## src/rtl/mvm_sequencer_if.sv

```systemverilog
`default_nettype none
// ============================================================================
//  Module      : mvm_sequencer_if
//  Description : Handshake bundle between the host-side MVM sequencer and the
//                sparse MVM accelerator.
//                  master : sequencer side (drives strobes, row/col/value)
//                  slave  : accelerator side (drives ready, result, toggle)
//  Signals     : mvm_start, mvm_row_val[1:0], mvm_column_val[1:0],
//                mvm_value[7:0], mvm_sending_cpu, mvm_done_list,
//                mvm_fetch_ready, mvm_output_val[7:0], mvm_sending_out
//  Revision    : 1.0  initial release
// ============================================================================
interface mvm_sequencer_if;
  logic       mvm_start;
  logic [1:0] mvm_row_val;
  logic [1:0] mvm_column_val;
  logic [7:0] mvm_value;
  logic       mvm_sending_cpu;
  logic       mvm_done_list;
  logic       mvm_fetch_ready;
  logic [7:0] mvm_output_val;
  logic       mvm_sending_out;

  modport master (
    output mvm_start,
    output mvm_row_val,
    output mvm_column_val,
    output mvm_value,
    output mvm_sending_cpu,
    output mvm_done_list,
    input  mvm_fetch_ready,
    input  mvm_output_val,
    input  mvm_sending_out
  );

  modport slave (
    input  mvm_start,
    input  mvm_row_val,
    input  mvm_column_val,
    input  mvm_value,
    input  mvm_sending_cpu,
    input  mvm_done_list,
    output mvm_fetch_ready,
    output mvm_output_val,
    output mvm_sending_out
  );
endinterface
`default_nettype wire

```

## src/rtl/mvm_sequencer.sv

```systemverilog
`default_nettype none
// ============================================================================
//  Module      : mvm_sequencer
//  Description : Host-side controller for the sparse MVM accelerator. Holds
//                one CSR-encoded 3x3 matrix (up to MAX_NNZ entries) and a
//                3-bit spike train; on go it streams the entries, the
//                end-of-list strobe and the spike byte to the accelerator,
//                then captures the three result bytes from the accelerator's
//                toggle-signalled output stream. The matrix is retained
//                across runs.
//  Parameters  : MAX_NNZ  entry buffer depth
//                TIMEOUT  watchdog limit in cycles (watchdog builds only)
//  Build macro : MVM_SEQ_WATCHDOG_EN - enables the wait-state watchdog; when
//                undefined the waits are unbounded and error stays 0.
//  Ports       : clk, rst_n (async, active low)
//                cfg_wr/cfg_row/cfg_col/cfg_val/cfg_clr/cfg_full : buffer
//                spike_wr/spike_in                               : spike reg
//                go/busy/done/error                              : run ctrl
//                res0/res1/res2                                  : results
//                acc (mvm_sequencer_if.master)                   : accel bus
//  Revision    : 1.0  initial release
// ============================================================================
module mvm_sequencer #(
  parameter int MAX_NNZ = 9,
  parameter int TIMEOUT = 255
) (
  input  logic       clk,
  input  logic       rst_n,
  input  logic       cfg_wr,
  input  logic [1:0] cfg_row,
  input  logic [1:0] cfg_col,
  input  logic [7:0] cfg_val,
  input  logic       cfg_clr,
  output logic       cfg_full,
  input  logic       spike_wr,
  input  logic [2:0] spike_in,
  input  logic       go,
  output logic       busy,
  output logic       done,
  output logic       error,
  output logic [7:0] res0,
  output logic [7:0] res1,
  output logic [7:0] res2,
  mvm_sequencer_if.master acc
);

  localparam int                 c_idx_w   = $clog2(MAX_NNZ + 1);
  localparam logic [c_idx_w-1:0] c_max_nnz = c_idx_w'(MAX_NNZ);

  typedef enum logic [3:0] {
    IDLE       = 4'd0,
    START      = 4'd1,
    SETTLE     = 4'd2,
    SEND       = 4'd3,
    GAP        = 4'd4,
    LIST_DONE  = 4'd5,
    TRAIN_WAIT = 4'd6,
    TRAIN      = 4'd7,
    COLLECT    = 4'd8
  } state_t;

  // CSR entry storage (no reset needed: only entries below r_nnz are read)
  logic [1:0] r_ent_row [MAX_NNZ];
  logic [1:0] r_ent_col [MAX_NNZ];
  logic [7:0] r_ent_val [MAX_NNZ];

  state_t             r_state;
  logic [c_idx_w-1:0] r_nnz;
  logic [c_idx_w-1:0] r_idx;
  logic [2:0]         r_spike;
  logic               r_skip;     // TRAIN_WAIT has spent its mandatory idle cycle
  logic               r_sout_q;   // last seen level of mvm_sending_out
  logic [1:0]         r_tog;      // index of the next toggle in COLLECT
  logic               r_busy;
  logic               r_done;
  logic               r_error;
  logic [7:0]         r_res0;
  logic [7:0]         r_res1;
  logic [7:0]         r_res2;
  logic               r_start;
  logic               r_cpu;
  logic               r_list;
  logic [1:0]         r_row;
  logic [1:0]         r_col;
  logic [7:0]         r_val;

  logic w_idle;
  logic w_wr_ok;
  logic w_toggle;
  logic w_wd_expire;

  assign w_idle   = (r_state == IDLE);
  // Clear beats a simultaneous write; writes into a full buffer are dropped.
  assign w_wr_ok  = w_idle && cfg_wr && !cfg_clr && (r_nnz != c_max_nnz);
  assign w_toggle = acc.mvm_sending_out ^ r_sout_q;

`ifdef MVM_SEQ_WATCHDOG_EN
  localparam int                c_wd_w     = ($clog2(TIMEOUT + 1) > 8) ? $clog2(TIMEOUT + 1) : 8;
  localparam logic [c_wd_w-1:0] c_wd_limit = c_wd_w'(TIMEOUT - 1);

  logic [c_wd_w-1:0] r_wd_cnt;
  logic              w_wd_wait;

  // Every wait state is entered from a non-wait state, so holding the count
  // at zero outside the wait states restarts it on each state change.
  assign w_wd_wait = (r_state == GAP) || (r_state == TRAIN_WAIT) || (r_state == COLLECT);

  always_ff @(posedge clk or negedge rst_n) begin
    if (!rst_n) begin
      r_wd_cnt <= '0;
    end else if (!w_wd_wait || ((r_state == COLLECT) && w_toggle)) begin
      r_wd_cnt <= '0;
    end else begin
      r_wd_cnt <= r_wd_cnt + 1'b1;
    end
  end

  assign w_wd_expire = w_wd_wait && (r_wd_cnt == c_wd_limit);
`else
  logic w_unused_timeout;
  assign w_unused_timeout = ^TIMEOUT;
  assign w_wd_expire      = 1'b0;
`endif

  always_ff @(posedge clk) begin
    if (w_wr_ok) begin
      r_ent_row[r_nnz] <= cfg_row;
      r_ent_col[r_nnz] <= cfg_col;
      r_ent_val[r_nnz] <= cfg_val;
    end
  end

  always_ff @(posedge clk or negedge rst_n) begin
    if (!rst_n) begin
      r_state  <= IDLE;
      r_nnz    <= '0;
      r_idx    <= '0;
      r_spike  <= '0;
      r_skip   <= 1'b0;
      r_sout_q <= 1'b0;
      r_tog    <= '0;
      r_busy   <= 1'b0;
      r_done   <= 1'b0;
      r_error  <= 1'b0;
      r_res0   <= '0;
      r_res1   <= '0;
      r_res2   <= '0;
      r_start  <= 1'b0;
      r_cpu    <= 1'b0;
      r_list   <= 1'b0;
      r_row    <= '0;
      r_col    <= '0;
      r_val    <= '0;
    end else begin
      // Strobes are single-cycle: default low, raised only by their state.
      r_start <= 1'b0;
      r_cpu   <= 1'b0;
      r_list  <= 1'b0;

      case (r_state)
        IDLE: begin
          if (cfg_clr) begin
            r_nnz   <= '0;
            r_error <= 1'b0;
          end else if (w_wr_ok) begin
            r_nnz <= r_nnz + 1'b1;
          end
          if (spike_wr) begin
            r_spike <= spike_in;
          end
          if (go) begin
            r_busy  <= 1'b1;
            r_done  <= 1'b0;
            r_error <= 1'b0;
            r_idx   <= '0;
            r_state <= START;
          end
        end

        START: begin
          r_start <= 1'b1;
          r_state <= SETTLE;
        end

        SETTLE: begin
          r_state <= (r_idx < r_nnz) ? SEND : LIST_DONE;
        end

        SEND: begin
          r_cpu   <= 1'b1;
          r_row   <= r_ent_row[r_idx];
          r_col   <= r_ent_col[r_idx];
          r_val   <= r_ent_val[r_idx];
          r_idx   <= r_idx + 1'b1;
          r_state <= GAP;
        end

        GAP: begin
          if (acc.mvm_fetch_ready) begin
            r_state <= (r_idx < r_nnz) ? SEND : LIST_DONE;
          end
        end

        LIST_DONE: begin
          r_list  <= 1'b1;
          r_skip  <= 1'b0;
          r_state <= TRAIN_WAIT;
        end

        TRAIN_WAIT: begin
          // First cycle is skipped so the accelerator's ready flag reflects
          // the end-of-list strobe rather than the last entry.
          if (!r_skip) begin
            r_skip <= 1'b1;
          end else if (acc.mvm_fetch_ready) begin
            r_state <= TRAIN;
          end
        end

        TRAIN: begin
          r_cpu    <= 1'b1;
          r_val    <= {5'b0, r_spike};
          r_sout_q <= acc.mvm_sending_out;
          r_tog    <= '0;
          r_state  <= COLLECT;
        end

        COLLECT: begin
          if (w_toggle) begin
            r_sout_q <= acc.mvm_sending_out;
            r_tog    <= r_tog + 1'b1;
            // Toggle 0 marks entry into transmit with stale data: dropped.
            case (r_tog)
              2'd1: r_res0 <= acc.mvm_output_val;
              2'd2: r_res1 <= acc.mvm_output_val;
              2'd3: begin
                r_res2  <= acc.mvm_output_val;
                r_done  <= 1'b1;
                r_busy  <= 1'b0;
                r_state <= IDLE;
              end
              default: ;
            endcase
          end
        end

        default: r_state <= IDLE;
      endcase

      // Watchdog abort overrides whatever the wait state decided.
      if (w_wd_expire) begin
        r_start <= 1'b0;
        r_cpu   <= 1'b0;
        r_list  <= 1'b0;
        r_busy  <= 1'b0;
        r_done  <= 1'b0;
        r_error <= 1'b1;
        r_state <= IDLE;
      end
    end
  end

  assign cfg_full           = (r_nnz == c_max_nnz);
  assign busy               = r_busy;
  assign done               = r_done;
  assign error              = r_error;
  assign res0               = r_res0;
  assign res1               = r_res1;
  assign res2               = r_res2;
  assign acc.mvm_start       = r_start;
  assign acc.mvm_sending_cpu = r_cpu;
  assign acc.mvm_done_list   = r_list;
  assign acc.mvm_row_val     = r_row;
  assign acc.mvm_column_val  = r_col;
  assign acc.mvm_value       = r_val;

endmodule
`default_nettype wire

```

## src/flat_wrapper.sv

```systemverilog
// flat-port wrapper written by rule: the top's interface ports become plain ports
module mvm_sequencer_flat 
#(
  parameter int MAX_NNZ = 9,
  parameter int TIMEOUT = 255
)
  (clk, rst_n, cfg_wr, cfg_row, cfg_col, cfg_val, cfg_clr, cfg_full, spike_wr, spike_in, go, busy, done, error, res0, res1, res2, acc_mvm_start, acc_mvm_row_val, acc_mvm_column_val, acc_mvm_value, acc_mvm_sending_cpu, acc_mvm_done_list, acc_mvm_fetch_ready, acc_mvm_output_val, acc_mvm_sending_out);
  mvm_sequencer_if acc_i ();
  input  logic clk;
  input  logic rst_n;
  input  logic cfg_wr;
  input  logic [1:0] cfg_row;
  input  logic [1:0] cfg_col;
  input  logic [7:0] cfg_val;
  input  logic cfg_clr;
  output logic cfg_full;
  input  logic spike_wr;
  input  logic [2:0] spike_in;
  input  logic go;
  output logic busy;
  output logic done;
  output logic error;
  output logic [7:0] res0;
  output logic [7:0] res1;
  output logic [7:0] res2;
  output wire logic [$bits(acc_i.mvm_start)-1:0] acc_mvm_start;
  output wire logic [$bits(acc_i.mvm_row_val)-1:0] acc_mvm_row_val;
  output wire logic [$bits(acc_i.mvm_column_val)-1:0] acc_mvm_column_val;
  output wire logic [$bits(acc_i.mvm_value)-1:0] acc_mvm_value;
  output wire logic [$bits(acc_i.mvm_sending_cpu)-1:0] acc_mvm_sending_cpu;
  output wire logic [$bits(acc_i.mvm_done_list)-1:0] acc_mvm_done_list;
  input wire logic [$bits(acc_i.mvm_fetch_ready)-1:0] acc_mvm_fetch_ready;
  input wire logic [$bits(acc_i.mvm_output_val)-1:0] acc_mvm_output_val;
  input wire logic [$bits(acc_i.mvm_sending_out)-1:0] acc_mvm_sending_out;
  assign acc_mvm_start = acc_i.mvm_start;
  assign acc_mvm_row_val = acc_i.mvm_row_val;
  assign acc_mvm_column_val = acc_i.mvm_column_val;
  assign acc_mvm_value = acc_i.mvm_value;
  assign acc_mvm_sending_cpu = acc_i.mvm_sending_cpu;
  assign acc_mvm_done_list = acc_i.mvm_done_list;
  assign acc_i.mvm_fetch_ready = acc_mvm_fetch_ready;
  assign acc_i.mvm_output_val = acc_mvm_output_val;
  assign acc_i.mvm_sending_out = acc_mvm_sending_out;
  mvm_sequencer #(.MAX_NNZ(MAX_NNZ), .TIMEOUT(TIMEOUT)) u_core (.clk(clk), .rst_n(rst_n), .cfg_wr(cfg_wr), .cfg_row(cfg_row), .cfg_col(cfg_col), .cfg_val(cfg_val), .cfg_clr(cfg_clr), .cfg_full(cfg_full), .spike_wr(spike_wr), .spike_in(spike_in), .go(go), .busy(busy), .done(done), .error(error), .res0(res0), .res1(res1), .res2(res2), .acc(acc_i));
endmodule
```

## config.mk

```make
export PLATFORM = asap7
export DESIGN_NAME = mvm_sequencer_flat
export DESIGN_NICKNAME = d
export VERILOG_FILES = /design/src/rtl/mvm_sequencer_if.sv /design/src/rtl/mvm_sequencer.sv /design/src/flat_wrapper.sv
export SDC_FILE = /design/constraint.sdc
export NUM_CORES = 1
export LEC_CHECK = 0
export BUFFER_PORTS_ARGS = -buffer_cell BUFx2_ASAP7_75t_R
export CAP_MARGIN = 20
export CORE_MARGIN = 1.5
export CORE_UTILIZATION = 35
export CORNER = WC
export CTS_CLUSTER_DIAMETER = 30
export DETAILED_ROUTE_END_ITERATION = 8
export GPL_TIMING_DRIVEN = 0
export PLACE_DENSITY = 0.56
export RECOVER_POWER = 50
export SETUP_SLACK_MARGIN = 2.0
export SYNTH_ARGS = -nofsm -noshare
export SYNTH_HDL_FRONTEND = slang
export SYNTH_SLANG_ARGS = --single-unit
```

## constraint.sdc

```tcl
# times in ps, capacitances in fF
create_clock -name clk -period 1010 [get_ports clk]
set_input_delay 0 -clock clk [delete_from_list [all_inputs] [get_ports clk]]
set_output_delay 0 -clock clk [all_outputs]
set_load 3 [all_outputs]
```

==> results of run 1 <==
[per-layer routing]
metal,vias to the layer above,routed length (um),global-route usage (%),part of all wire (%)
M4,54,168,1.73,6.3
M5,0,49,1.43,1.8
M1,3322,-,-,-
M2,4626,1170,17.6,44
M7,-,0,0,0
M6,0,0,0,0
M3,353,1280,14.4,48
[cell usage after synthesis (all sizes together)]
master	number
AND2	25
AND3	37
AND4	9
AND5	1
AO21	111
AO22	4
AO221	8
AO222	2
AO32	5
AOI21	4
AOI22	2
AOI221	6
BUF	75
DFFASRHQN	60
DFFHQN	108
INV	93
NAND2	109
NOR2	62
OA21	56
OA211	34
OA221	2
OAI21	11
OAI22	3
OR3	20
OR4	6
TIEHI	1
TIELO	1
XNOR2	2
XOR2	2
[power by group]
part,internal [mW],total (mW),switching (mW)
registers,0.221,0.252,0.0304
clock network,0.0658,0.130,0.0637
logic,0.129,0.244,0.114
total,0.416,0.626,0.208
[final timing paths]
kind	start	endpoint	slack, ps	cells past startpoint
min in group asynchronous	rst_n	u_core.r_spike[2]	17	7
hold reg to reg	u_core.acc.mvm_value[5]	u_core.acc.mvm_value[5]	83	1
hold / removal	cfg_row[1]	u_core.r_ent_row[1][1]	6	5
setup reg to reg	u_core.r_state[3]	u_core.r_nnz[3]	425	7
max in group asynchronous	rst_n	u_core.res0[7]	892	7
setup / recovery	u_core.r_state[3]	u_core.r_nnz[3]	425	7
[logic make-up after synthesis]
kind of cell,count (synthesis)
buffers and inverters,168
other,2
flip-flops,168
AO/OA/AOI/OAI,248
XOR/XNOR,4
AND/OR/NAND/NOR,269
[registers in the layout (all words and copies together) (netlist names), 2 cells and up]
| name | count |
|---|---|
| u_core.acc.mvm_column_val | 2 |
| u_core.acc.mvm_row_val | 2 |
| u_core.acc.mvm_value | 8 |
| u_core.r_ent_col | 18 |
| u_core.r_ent_row | 18 |
| u_core.r_ent_val | 72 |
| u_core.r_idx | 4 |
| u_core.r_nnz | 4 |
| u_core.r_spike | 3 |
| u_core.r_state | 4 |
| u_core.r_tog | 2 |
| u_core.res0 | 8 |
| u_core.res1 | 8 |
| u_core.res2 | 8 |
[per-stage QoR]
| step | hold WS [ps] | setup slack (ps) | cell area (um^2) |
|---|---|---|---|
| global placement | 36.7 | 493 | 126 |
| finish | 6.05 | 425 | 141 |
| detailed placement | 4.11 | 493 | 127 |
| global route | 1.45 | 398 | 141 |
| floorplan | -28.2 | 558 | 118 |
| CTS | 1.75 | 481 | 142 |
[repair_timing]
action,4_1_cts,5_1_grt
endpoints found under the hold margin,209,0
resized for setup,0,0
hold buffers,129,0
setup buffers,0,0
[critical path: stages, from the launching register on]
cell and delay, ps:
DFFASRHQNx1 121, AND4x1 68, BUFx2 62, AND4x1 55, BUFx2 64, NAND2x1 75
BUFx3 67, NAND2x1 27
[cell type report]
type / count / area [um^2]
clock inverters: 12 / 1.68
well taps: 132 / 3.85
flip-flops and latches: 168 / 54.2
multi-input cells: 521 / 50.8
tie cells: 61 / 2.67
repair buffers: 190 / 13.9
fillers: 1677 / 182
plain buffers: 75 / 5.96
inverters: 93 / 4.07
clock buffers: 20 / 3.73
==> results.toml, run 1 <==
[synthesis]
area_fraction_in_compound_gates_after_synthesis_pct = 22.7
post_synthesis_sequential_element_count = 168
netlist.area_leader.share_pct = 27.3
synth_area_per_cell_um2 = 0.134
netlist-cell-type-count = 37
yosys.area_share.xor_xnor_pct = 0.555
synth-seq-area-share_pct = 46.9
synthAdderAreaFrac_pct = 0
dominant_combinational_cell_family_by_area_after_synthesis = "compound AO/OA/AOI/OAI gates"
library_cell_with_the_largest_summed_area_after_synthesis = "DFFHQNx1"
synthesis.yosys.warnings = 1
synth_top_cells_by_area = "DFFHQNx1 27%, DFFASRHQNx1 20%, AO21x1 8.4%"
syn-cell-area_um2 = 116
post_synth_and_or_nand_nor_area_fraction_pct = 20.8
synth_cells = 859

[cells_and_area]
layout_commonest_cell = "BUFx2"
post_route_cells_drive_above_1_share_pct = 37.0
layout_common_cells = "254 x BUFx2, 111 x AO21x1, 108 x DFFHQNx1"
final_util_pct = 43.6
total_inserted_antenna_cells = 0
area_growth_syn_to_layout_pct = 21.9
nNetsFinal = 1158
layout.cells.non_filler = 1272

[sta]
rsz0062_at_grt = "false"
tightest_slew_ps = 201
finalSetupTns_ps = 0
setup_viol = 0
hold_violations = 0
maxSlewHeadroom_pct = 37.3
finalClockSkew_ps = 9.44
min_period_ps = 585
min_period_over_period_pct = 57.9
timing.final.max_slew_violations = 0
max_freq_mhz = 1710

[drt]
dr.pass1.iters = 4
vias_per_cell = 6.57
drt_iter0_drc = 175
routed-via-count = 8355
wirelength_um = 2680
ant_nets = 0
routed_wire_length_per_instance_um = 2.10
drc = 0

[clocking]
htree_levels = 4
root_buffer = "BUFx4"
clk_pin_slew_ps = 26
cts_tree = "done"
ctsLongestPathBuffers = 2
cts_buffers = 17
clk-insertion-delay-late_ps = 126
clock_sinks = 168

[die]
initial_core_util_pct = 35.7
fp.dieArea_um2 = 448
rows = 66
io_pins = 74
die-height_um = 21.2
die-width_um = 21.2
coreArea_um2 = 323

[setup_path]
startpoint_type = "flip-flop"
criticalPathCategory = "flip-flop to flip-flop"
worstPathRequired_ps = 1101
cp.arrival_ps = 675
crit_path_end_kind = "flip-flop"
critical_path.max_fanout = 10

[placement]
io_buffers = 59
dpl.cell_count = 1111
dp_hpwl_um = 1950
gpl.final_weighted_congestion = 0.546

[grt]
grt_start_max_net_pins = 30
grt.overflow.total = 0
grt_pass1_vias = 7715
first_pass_grt_wire_length_um = 4170
global_route.usage.total_pct = 7.25

[power_and_ir_drop]
power.density_nw_per_um2 = 4440
peakVddDrop_mv = 1.35
leakagePower_nw = 1630
total_power_mw = 0.626

[min_path]
min-delay-path-class = "input pin to flip-flop"

[run]
maxCapViolations = 0

[status]
run_status = "complete, no violations"
No activity file was read; power rests on OpenSTA's default activity.
==> inputs of run 2 (changes only) <==
ABC_AREA = 1   (was unset)
clock period = 540 ps   (was 1010 ps; I/O delays follow)
==> run 2 against run 1 <==
Compared with the run above: highest routed layer unchanged; worst setup slack worse by 400 ps; non-clock buffer count unchanged; clock power up 110%; flip-flop and latch count stayed put; maximum frequency increased by 13%; critical path type unchanged; hold slack better by 1.8 ps; area after synthesis rose by 24%; sequential power increased by 86%.
==> results.toml, run 2 <==
[status]
run_status = "complete, no violations"

[sta]
fin_hold_ws_ps = 7.82
setup_viol = 0
min_period_over_period_pct = 95.5
timing.final.max_slew_violations = 0
rsz0062_at_grt = "true"
maxSlewHeadroom_pct = 48.1
fin_ws_ps = 24.3
max_freq_mhz = 1940
min_period_ps = 516
hold_violations = 0
tightest_slew_ps = 166
finalSetupTns_ps = 0
finalClockSkew_ps = 8.43

[placement]
gpl.final_weighted_congestion = 0.559
io_buffers = 61
dp_hpwl_um = 2460
dpl_worst_slack_ps = 17.2
dpl.cell_count = 1385
placedInstanceArea_um2 = 156

[cells_and_area]
registers.top_by_ff_count = "u_core.r_ent_val"
multi_input_area_um2 = 75.0
layout_common_cells = "246 x BUFx2, 184 x INVx1, 173 x NAND2x1"
largest_register_ffs = 72
post_route_cells_drive_above_1_share_pct = 29.7
layout_commonest_cell = "BUFx2"
nNetsFinal = 1414
area_growth_syn_to_layout_pct = 18.5
total_inserted_antenna_cells = 0
nFillCells = 2067
final_area_um2 = 170
final-seq-area_um2 = 54.2
layout.cells.non_filler = 1544
reg.largest.list = "u_core.r_ent_val (72), u_core.r_ent_col (18), u_core.r_ent_row (18)"
final_util_pct = 42.1

[power_and_ir_drop]
cell_int_power_mw = 0.831
peakVddDrop_mv = 2.51
power.density_nw_per_um2 = 8140
leakagePower_nw = 1930
seq_power_share_pct = 33.7
power_switching_share_pct = 40.0
power.combinational.fraction_pct = 46.5
total_power_mw = 1.39
p_switching_mw = 0.555
power.share.clock_pct = 19.8

[clocking]
root_buffer = "BUFx4"
cts_tree = "done"
clock_sinks = 168
clk_pin_slew_ps = 27
cts-resized-gates = 0
htree_levels = 4
cts_buffers = 17
ctsLongestPathBuffers = 2
clk-insertion-delay-late_ps = 128

[grt]
grt_start_max_net_pins = 23
grt.overflow.total = 0
first_pass_grt_wire_length_um = 5040
grt_pass1_vias = 9016
global_route.usage.total_pct = 7.55

[drt]
ant_nets = 0
routed_wire_length_per_instance_um = 2.14
drt_iter0_drc = 123
dr.pass1.iters = 3
drc = 0
wirelength_um = 3310
vias_per_cell = 6.39
routed-via-count = 9859

[synthesis]
post_synth_and_or_nand_nor_area_fraction_pct = 32.7
post_synthesis_sequential_element_count = 168
synth-seq-area-share_pct = 37.7
synth_area_per_cell_um2 = 0.129
synthesis.yosys.warnings = 1
synth_ff_type = "DFFHQNx1"
area_fraction_in_compound_gates_after_synthesis_pct = 19.0
syn-cell-area_um2 = 144
synth_top_cells_by_area = "DFFHQNx1 22%, DFFASRHQNx1 16%, NAND2x1 11%"
dominant_combinational_cell_family_by_area_after_synthesis = "simple AND/OR/NAND/NOR gates"
top_count_cell_post_synth = "INVx1"
netlist-cell-type-count = 28
synth_cells = 1115
library_cell_with_the_largest_summed_area_after_synthesis = "DFFHQNx1"
synth_async_sr_flop_share_pct = 35.7
ys_top_cells_by_count = "184 x INVx1, 173 x NAND2x1, 108 x DFFHQNx1"
synthAdderAreaFrac_pct = 0
netlist.area_leader.share_pct = 21.9
yosys.area_share.xor_xnor_pct = 0.558

[die]
fp.dieArea_um2 = 541
coreArea_um2 = 405
die-height_um = 23.3
rows = 74
io_pins = 74
die-width_um = 23.3
initial_core_util_pct = 35.5

[setup_path]
ff_to_ff_start = "u_core.r_nnz[3]"
criticalPathCategory = "flip-flop to flip-flop"
setup.worst_path.start = "u_core.r_nnz[3]"
reg2reg_slack_ps = 24
timing.critical_path.to = "u_core.r_ent_row[5][1]"
timing.reg2reg.worst_path_depth = 8
worstPathRequired_ps = 641
startpoint_type = "flip-flop"
critical_path.max_fanout = 10
critical_path.reg2reg.endpoint = "u_core.r_ent_row[5][1]"
crit_path_end_kind = "flip-flop"
cp.arrival_ps = 617

[min_path]
holdPathStages = 6
min-delay-path-class = "input pin to flip-flop"

[run]
maxCapViolations = 0
==> run 2: cell types whose count changed after synthesis, sizes merged, moves of 10 or more <==
cell,delta
INV,+95
OAI21,+86
AOI21,+64
OR3,-16
NOR3,+10
NAND3,+69
OA21,-24
AO21,-62
AND3,-21
AND2,-12
NAND2,+125
OA211,-34
NOR2,+19
==> run 2: worst max-delay path, cell delays in order (launching register included) <==
cell,delay [ps]
DFFASRHQNx1,112
INVx2,42
NAND2x2,31
OAI21x1,68
NOR2x1,67
BUFx6f,51
BUFx2,53
AO21x1,45
OAI21x1,13
==> run 2: how the worst min path moves through the flow <==
stage,startpoint,to,slack [ps]
CTS,acc_mvm_output_val[1],u_core.res2[1],1
floorplan,rst_n,u_core.acc.mvm_column_val[0],-28
global route,spike_in[1],u_core.r_spike[1],0.9
finish,spike_wr,u_core.r_spike[2],8
detailed placement,rst_n,u_core.res1[5],19
global placement,acc_mvm_output_val[3],u_core.res2[3],39
==> run 2: timing repair <==
item | CTS | global route
setup buffers | 0 | 7
hold buffers | 118 | 2
hold endpoints to repair | 210 | 2
endpoints found under the setup margin | 0 | 55
==> run 2: area by class of cell <==
cell class	count	area share, %
Buffer	75	3.58
Clock buffer	28	3.18
Timing Repair Buffer	190	8.22
Multi-Input combinational cell	682	44.1
Sequential cell	168	31.8
Inverter	188	4.86
Tie cell	61	1.57
Tap cell	148	2.53
Clock inverter	4	0.171
==> run 2: logic make-up after synthesis <==
group / Yosys count
DFF: 168
other: 2
and+or+nand+nor: 427
buffers and inverters: 263
AOI/OAI and AO/OA: 250
xor gates and xnor gates: 5
==> run 2: per-layer routing <==
metal	routed length [um]	vias to the layer above	track usage, %	part of all wire, %
M5	45	0	1.28	1.4
M7	0	-	0	0
M4	233	41	1.71	7.0
M1	-	3918	-	-
M6	0	0	0	0
M2	1420	5506	18.6	43
M3	1600	394	15.1	49
==> run 2: power groups by stage <==
| stage | Clock (mW) | Combinational [mW] | Sequential, mW |
|---|---|---|---|
| floorplan | 0 | 0.523 | 0.472 |
| global placement | 0 | 0.620 | 0.477 |
| detailed placement | 0 | 0.624 | 0.478 |
| CTS | 0.279 | 0.645 | 0.469 |
| global route | 0.288 | 0.683 | 0.473 |
| finish | 0.275 | 0.645 | 0.468 |
==> inputs of run 3 (changes only) <==
RECOVER_POWER = 25   (was 50)
REMOVE_ABC_BUFFERS = 1   (was unset)
==> run 3 against run 2 <==
Compared with the run above: design area up 1.9%; clock-buffer cell count unchanged; utilization up 0.81 points; register-to-register slack worse by 10 ps; critical path depth down 1; sequential share of layout area down 0.60 points; global-route usage down 0.052 points; clock skew down 0.16 ps; via count down 0.85%; clock power down 7.6%; critical endpoint is now u_core.r_ent_val[3][4].
==> results.toml, run 3 (synthesis results as in run 2) <==
[sta]
max_freq_mhz = 1900
finalClockSkew_ps = 8.27
timing.final.max_slew_violations = 0
finalSetupTns_ps = 0
min_period_over_period_pct = 97.4
maxSlewHeadroom_pct = 17.0
rsz0062_at_grt = "false"
min_period_ps = 526
tightest_slew_ps = 266
setup_viol = 0
hold_violations = 0

[grt]
first_pass_grt_wire_length_um = 5050
grt.overflow.total = 0
global_route.usage.total_pct = 7.49
grt_pass1_vias = 9030
grt_start_max_net_pins = 33

[run]
maxCapViolations = 0

[status]
run_status = "complete, no violations"

[cells_and_area]
area_growth_syn_to_layout_pct = 20.8
layout_commonest_cell = "BUFx2"
post_route_cells_drive_above_1_share_pct = 30.4
total_inserted_antenna_cells = 0
largest_register_ffs = 72
nFillCells = 2029
reg.largest.list = "u_core.r_ent_val (72), u_core.r_ent_col (18), u_core.r_ent_row (18)"
registers.top_by_ff_count = "u_core.r_ent_val"
layout_common_cells = "207 x BUFx2, 178 x INVx1, 167 x NAND2x1"
layout.cells.non_filler = 1535
nNetsFinal = 1405

[clocking]
clk_pin_slew_ps = 24
root_buffer = "BUFx4"
clock_sinks = 168
ctsLongestPathBuffers = 2
cts_tree = "done"
htree_levels = 4
clk-insertion-delay-late_ps = 129
cts_buffers = 17

[die]
io_pins = 74
initial_core_util_pct = 35.5
die-width_um = 23.3
die-height_um = 23.3
rows = 74
coreArea_um2 = 405
fp.dieArea_um2 = 541

[power_and_ir_drop]
p_switching_mw = 0.559
power.combinational.fraction_pct = 48.1
power_switching_share_pct = 40.0
seq_power_share_pct = 33.7
power.share.clock_pct = 18.2
power.density_nw_per_um2 = 8050
cell_int_power_mw = 0.836
leakagePower_nw = 2070
peakVddDrop_mv = 2.46

[drt]
drc = 0
drt_iter0_drc = 114
vias_per_cell = 6.37
wirelength_um = 3270
routed_wire_length_per_instance_um = 2.13
ant_nets = 0
dr.pass1.iters = 3
routed-via-count = 9775

[setup_path]
crit_path_end_kind = "flip-flop"
crit_chain = "AND2x6, INVx5, NOR3x2, NAND2x2, BUFx6f, NAND2x1, NAND2x1"
worstPathRequired_ps = 644
criticalPathCategory = "flip-flop to flip-flop"
cp.arrival_ps = 630
crit_path_top_delay_cell = "DFFASRHQNx1"
cp_slowest_stage_delay_ps = 136
critical_path.max_fanout = 26
critical_path.most_common_cell = "NAND2x1"
startpoint_type = "flip-flop"

[placement]
io_buffers = 72
dpl.cell_count = 1359
dp_hpwl_um = 2290
gpl.final_weighted_congestion = 0.529

[min_path]
min-delay-path-class = "input pin to flip-flop"
==> run 3: changes by cell type in the layout (fill, tap and decap cells not counted), moves of 4 or more <==
| cell | change |
|---|---|
| INVx1 | -6 |
| NAND2x2 | +6 |
| BUFx3 | -9 |
| NAND2x1 | -6 |
| BUFx6f | +34 |
| NOR2x1 | -4 |
| BUFx2 | -39 |
| NOR2x2 | +4 |
==> run 3: power by group through the flow <==
stage	Sequential (mW)	Clock, mW	Combinational (mW)
final	0.471	0.254	0.672
after global routing	0.476	0.267	0.709
after CTS	0.474	0.258	0.666
after detailed placement	0.485	0	0.631
after global placement	0.509	0	0.592
after floorplan	0.496	0	0.491
==> run 3: area by class of cell <==
type,instances,area (um^2),area share [%]
clock buffer,28,4.86,2.80
clock inverter,4,0.365,0.210
timing repair buffer,255,22.7,13.1
sequential,168,54.2,31.2
tie,61,2.67,1.54
multi-input combinational,683,76.0,43.8
tap,148,4.32,2.49
inverter,188,8.46,4.87
==> run 3: metrics by stage <==
| step | cell area (um^2) | power (mW) | utilization (%) | hold WS [ps] | setup WS (ps) |
|---|---|---|---|---|---|
| final | 174 | 1.40 | 42.9 | 9.51 | 14.1 |
| after global routing | 174 | 1.45 | 42.9 | 0.242 | 1.49 |
| after detailed placement | 157 | 1.12 | 38.7 | 0.581 | -199 |
| after global placement | 150 | 1.10 | 37.0 | 39.2 | -778 |
| after CTS | 172 | 1.40 | 42.5 | 1.24 | -55.6 |
| after floorplan | 140 | 0.987 | - | -28.2 | -477 |
==> run 3: metal layers <==
metal | GRT usage, % | wire (um) | vias to the layer above
M1 | - | - | 3901
M2 | 17.8 | 1390 | 5510
M3 | 15.3 | 1620 | 324
M4 | 2.00 | 215 | 40
M5 | 1.28 | 45 | 0
M6 | 0 | 0 | 0
M7 | 0 | 0 | -
==> run 3: critical path, delay by kind of cell (launching register included) <==
| family | cells | cell delay (ps) |
|---|---|---|
| buffers and inverters | 2 | 105 |
| DFF | 1 | 136 |
| and+or+nand+nor | 5 | 243 |
==> run 3: worst paths after layout <==
| path | startpoint | end | slack (ps) | depth (start not counted) |
|---|---|---|---|---|
| max | u_core.r_nnz[2] | u_core.r_ent_val[3][4] | 14 | 7 |
| min | acc_mvm_output_val[5] | u_core.res2[5] | 10 | 6 |
| max reg2reg | u_core.r_nnz[2] | u_core.r_ent_val[3][4] | 14 | 7 |
| min reg2reg | u_core.busy | u_core.busy | 87 | 1 |
| max in group asynchronous | rst_n | u_core.r_state[2] | 229 | 9 |
| min in group asynchronous | rst_n | u_core.acc.mvm_value[6] | 18 | 7 |
==> run 3: what timing repair did <==
| action | in CTS | in global routing |
|---|---|---|
| gates resized for setup | 11 | 9 |
| gates cloned | 1 | 0 |
| setup endpoints to repair | 109 | 91 |
| pin swaps | 6 | 1 |
| setup buffers | 17 | 13 |
| hold endpoints to repair | 210 | 2 |
| hold buffers | 109 | 2 |
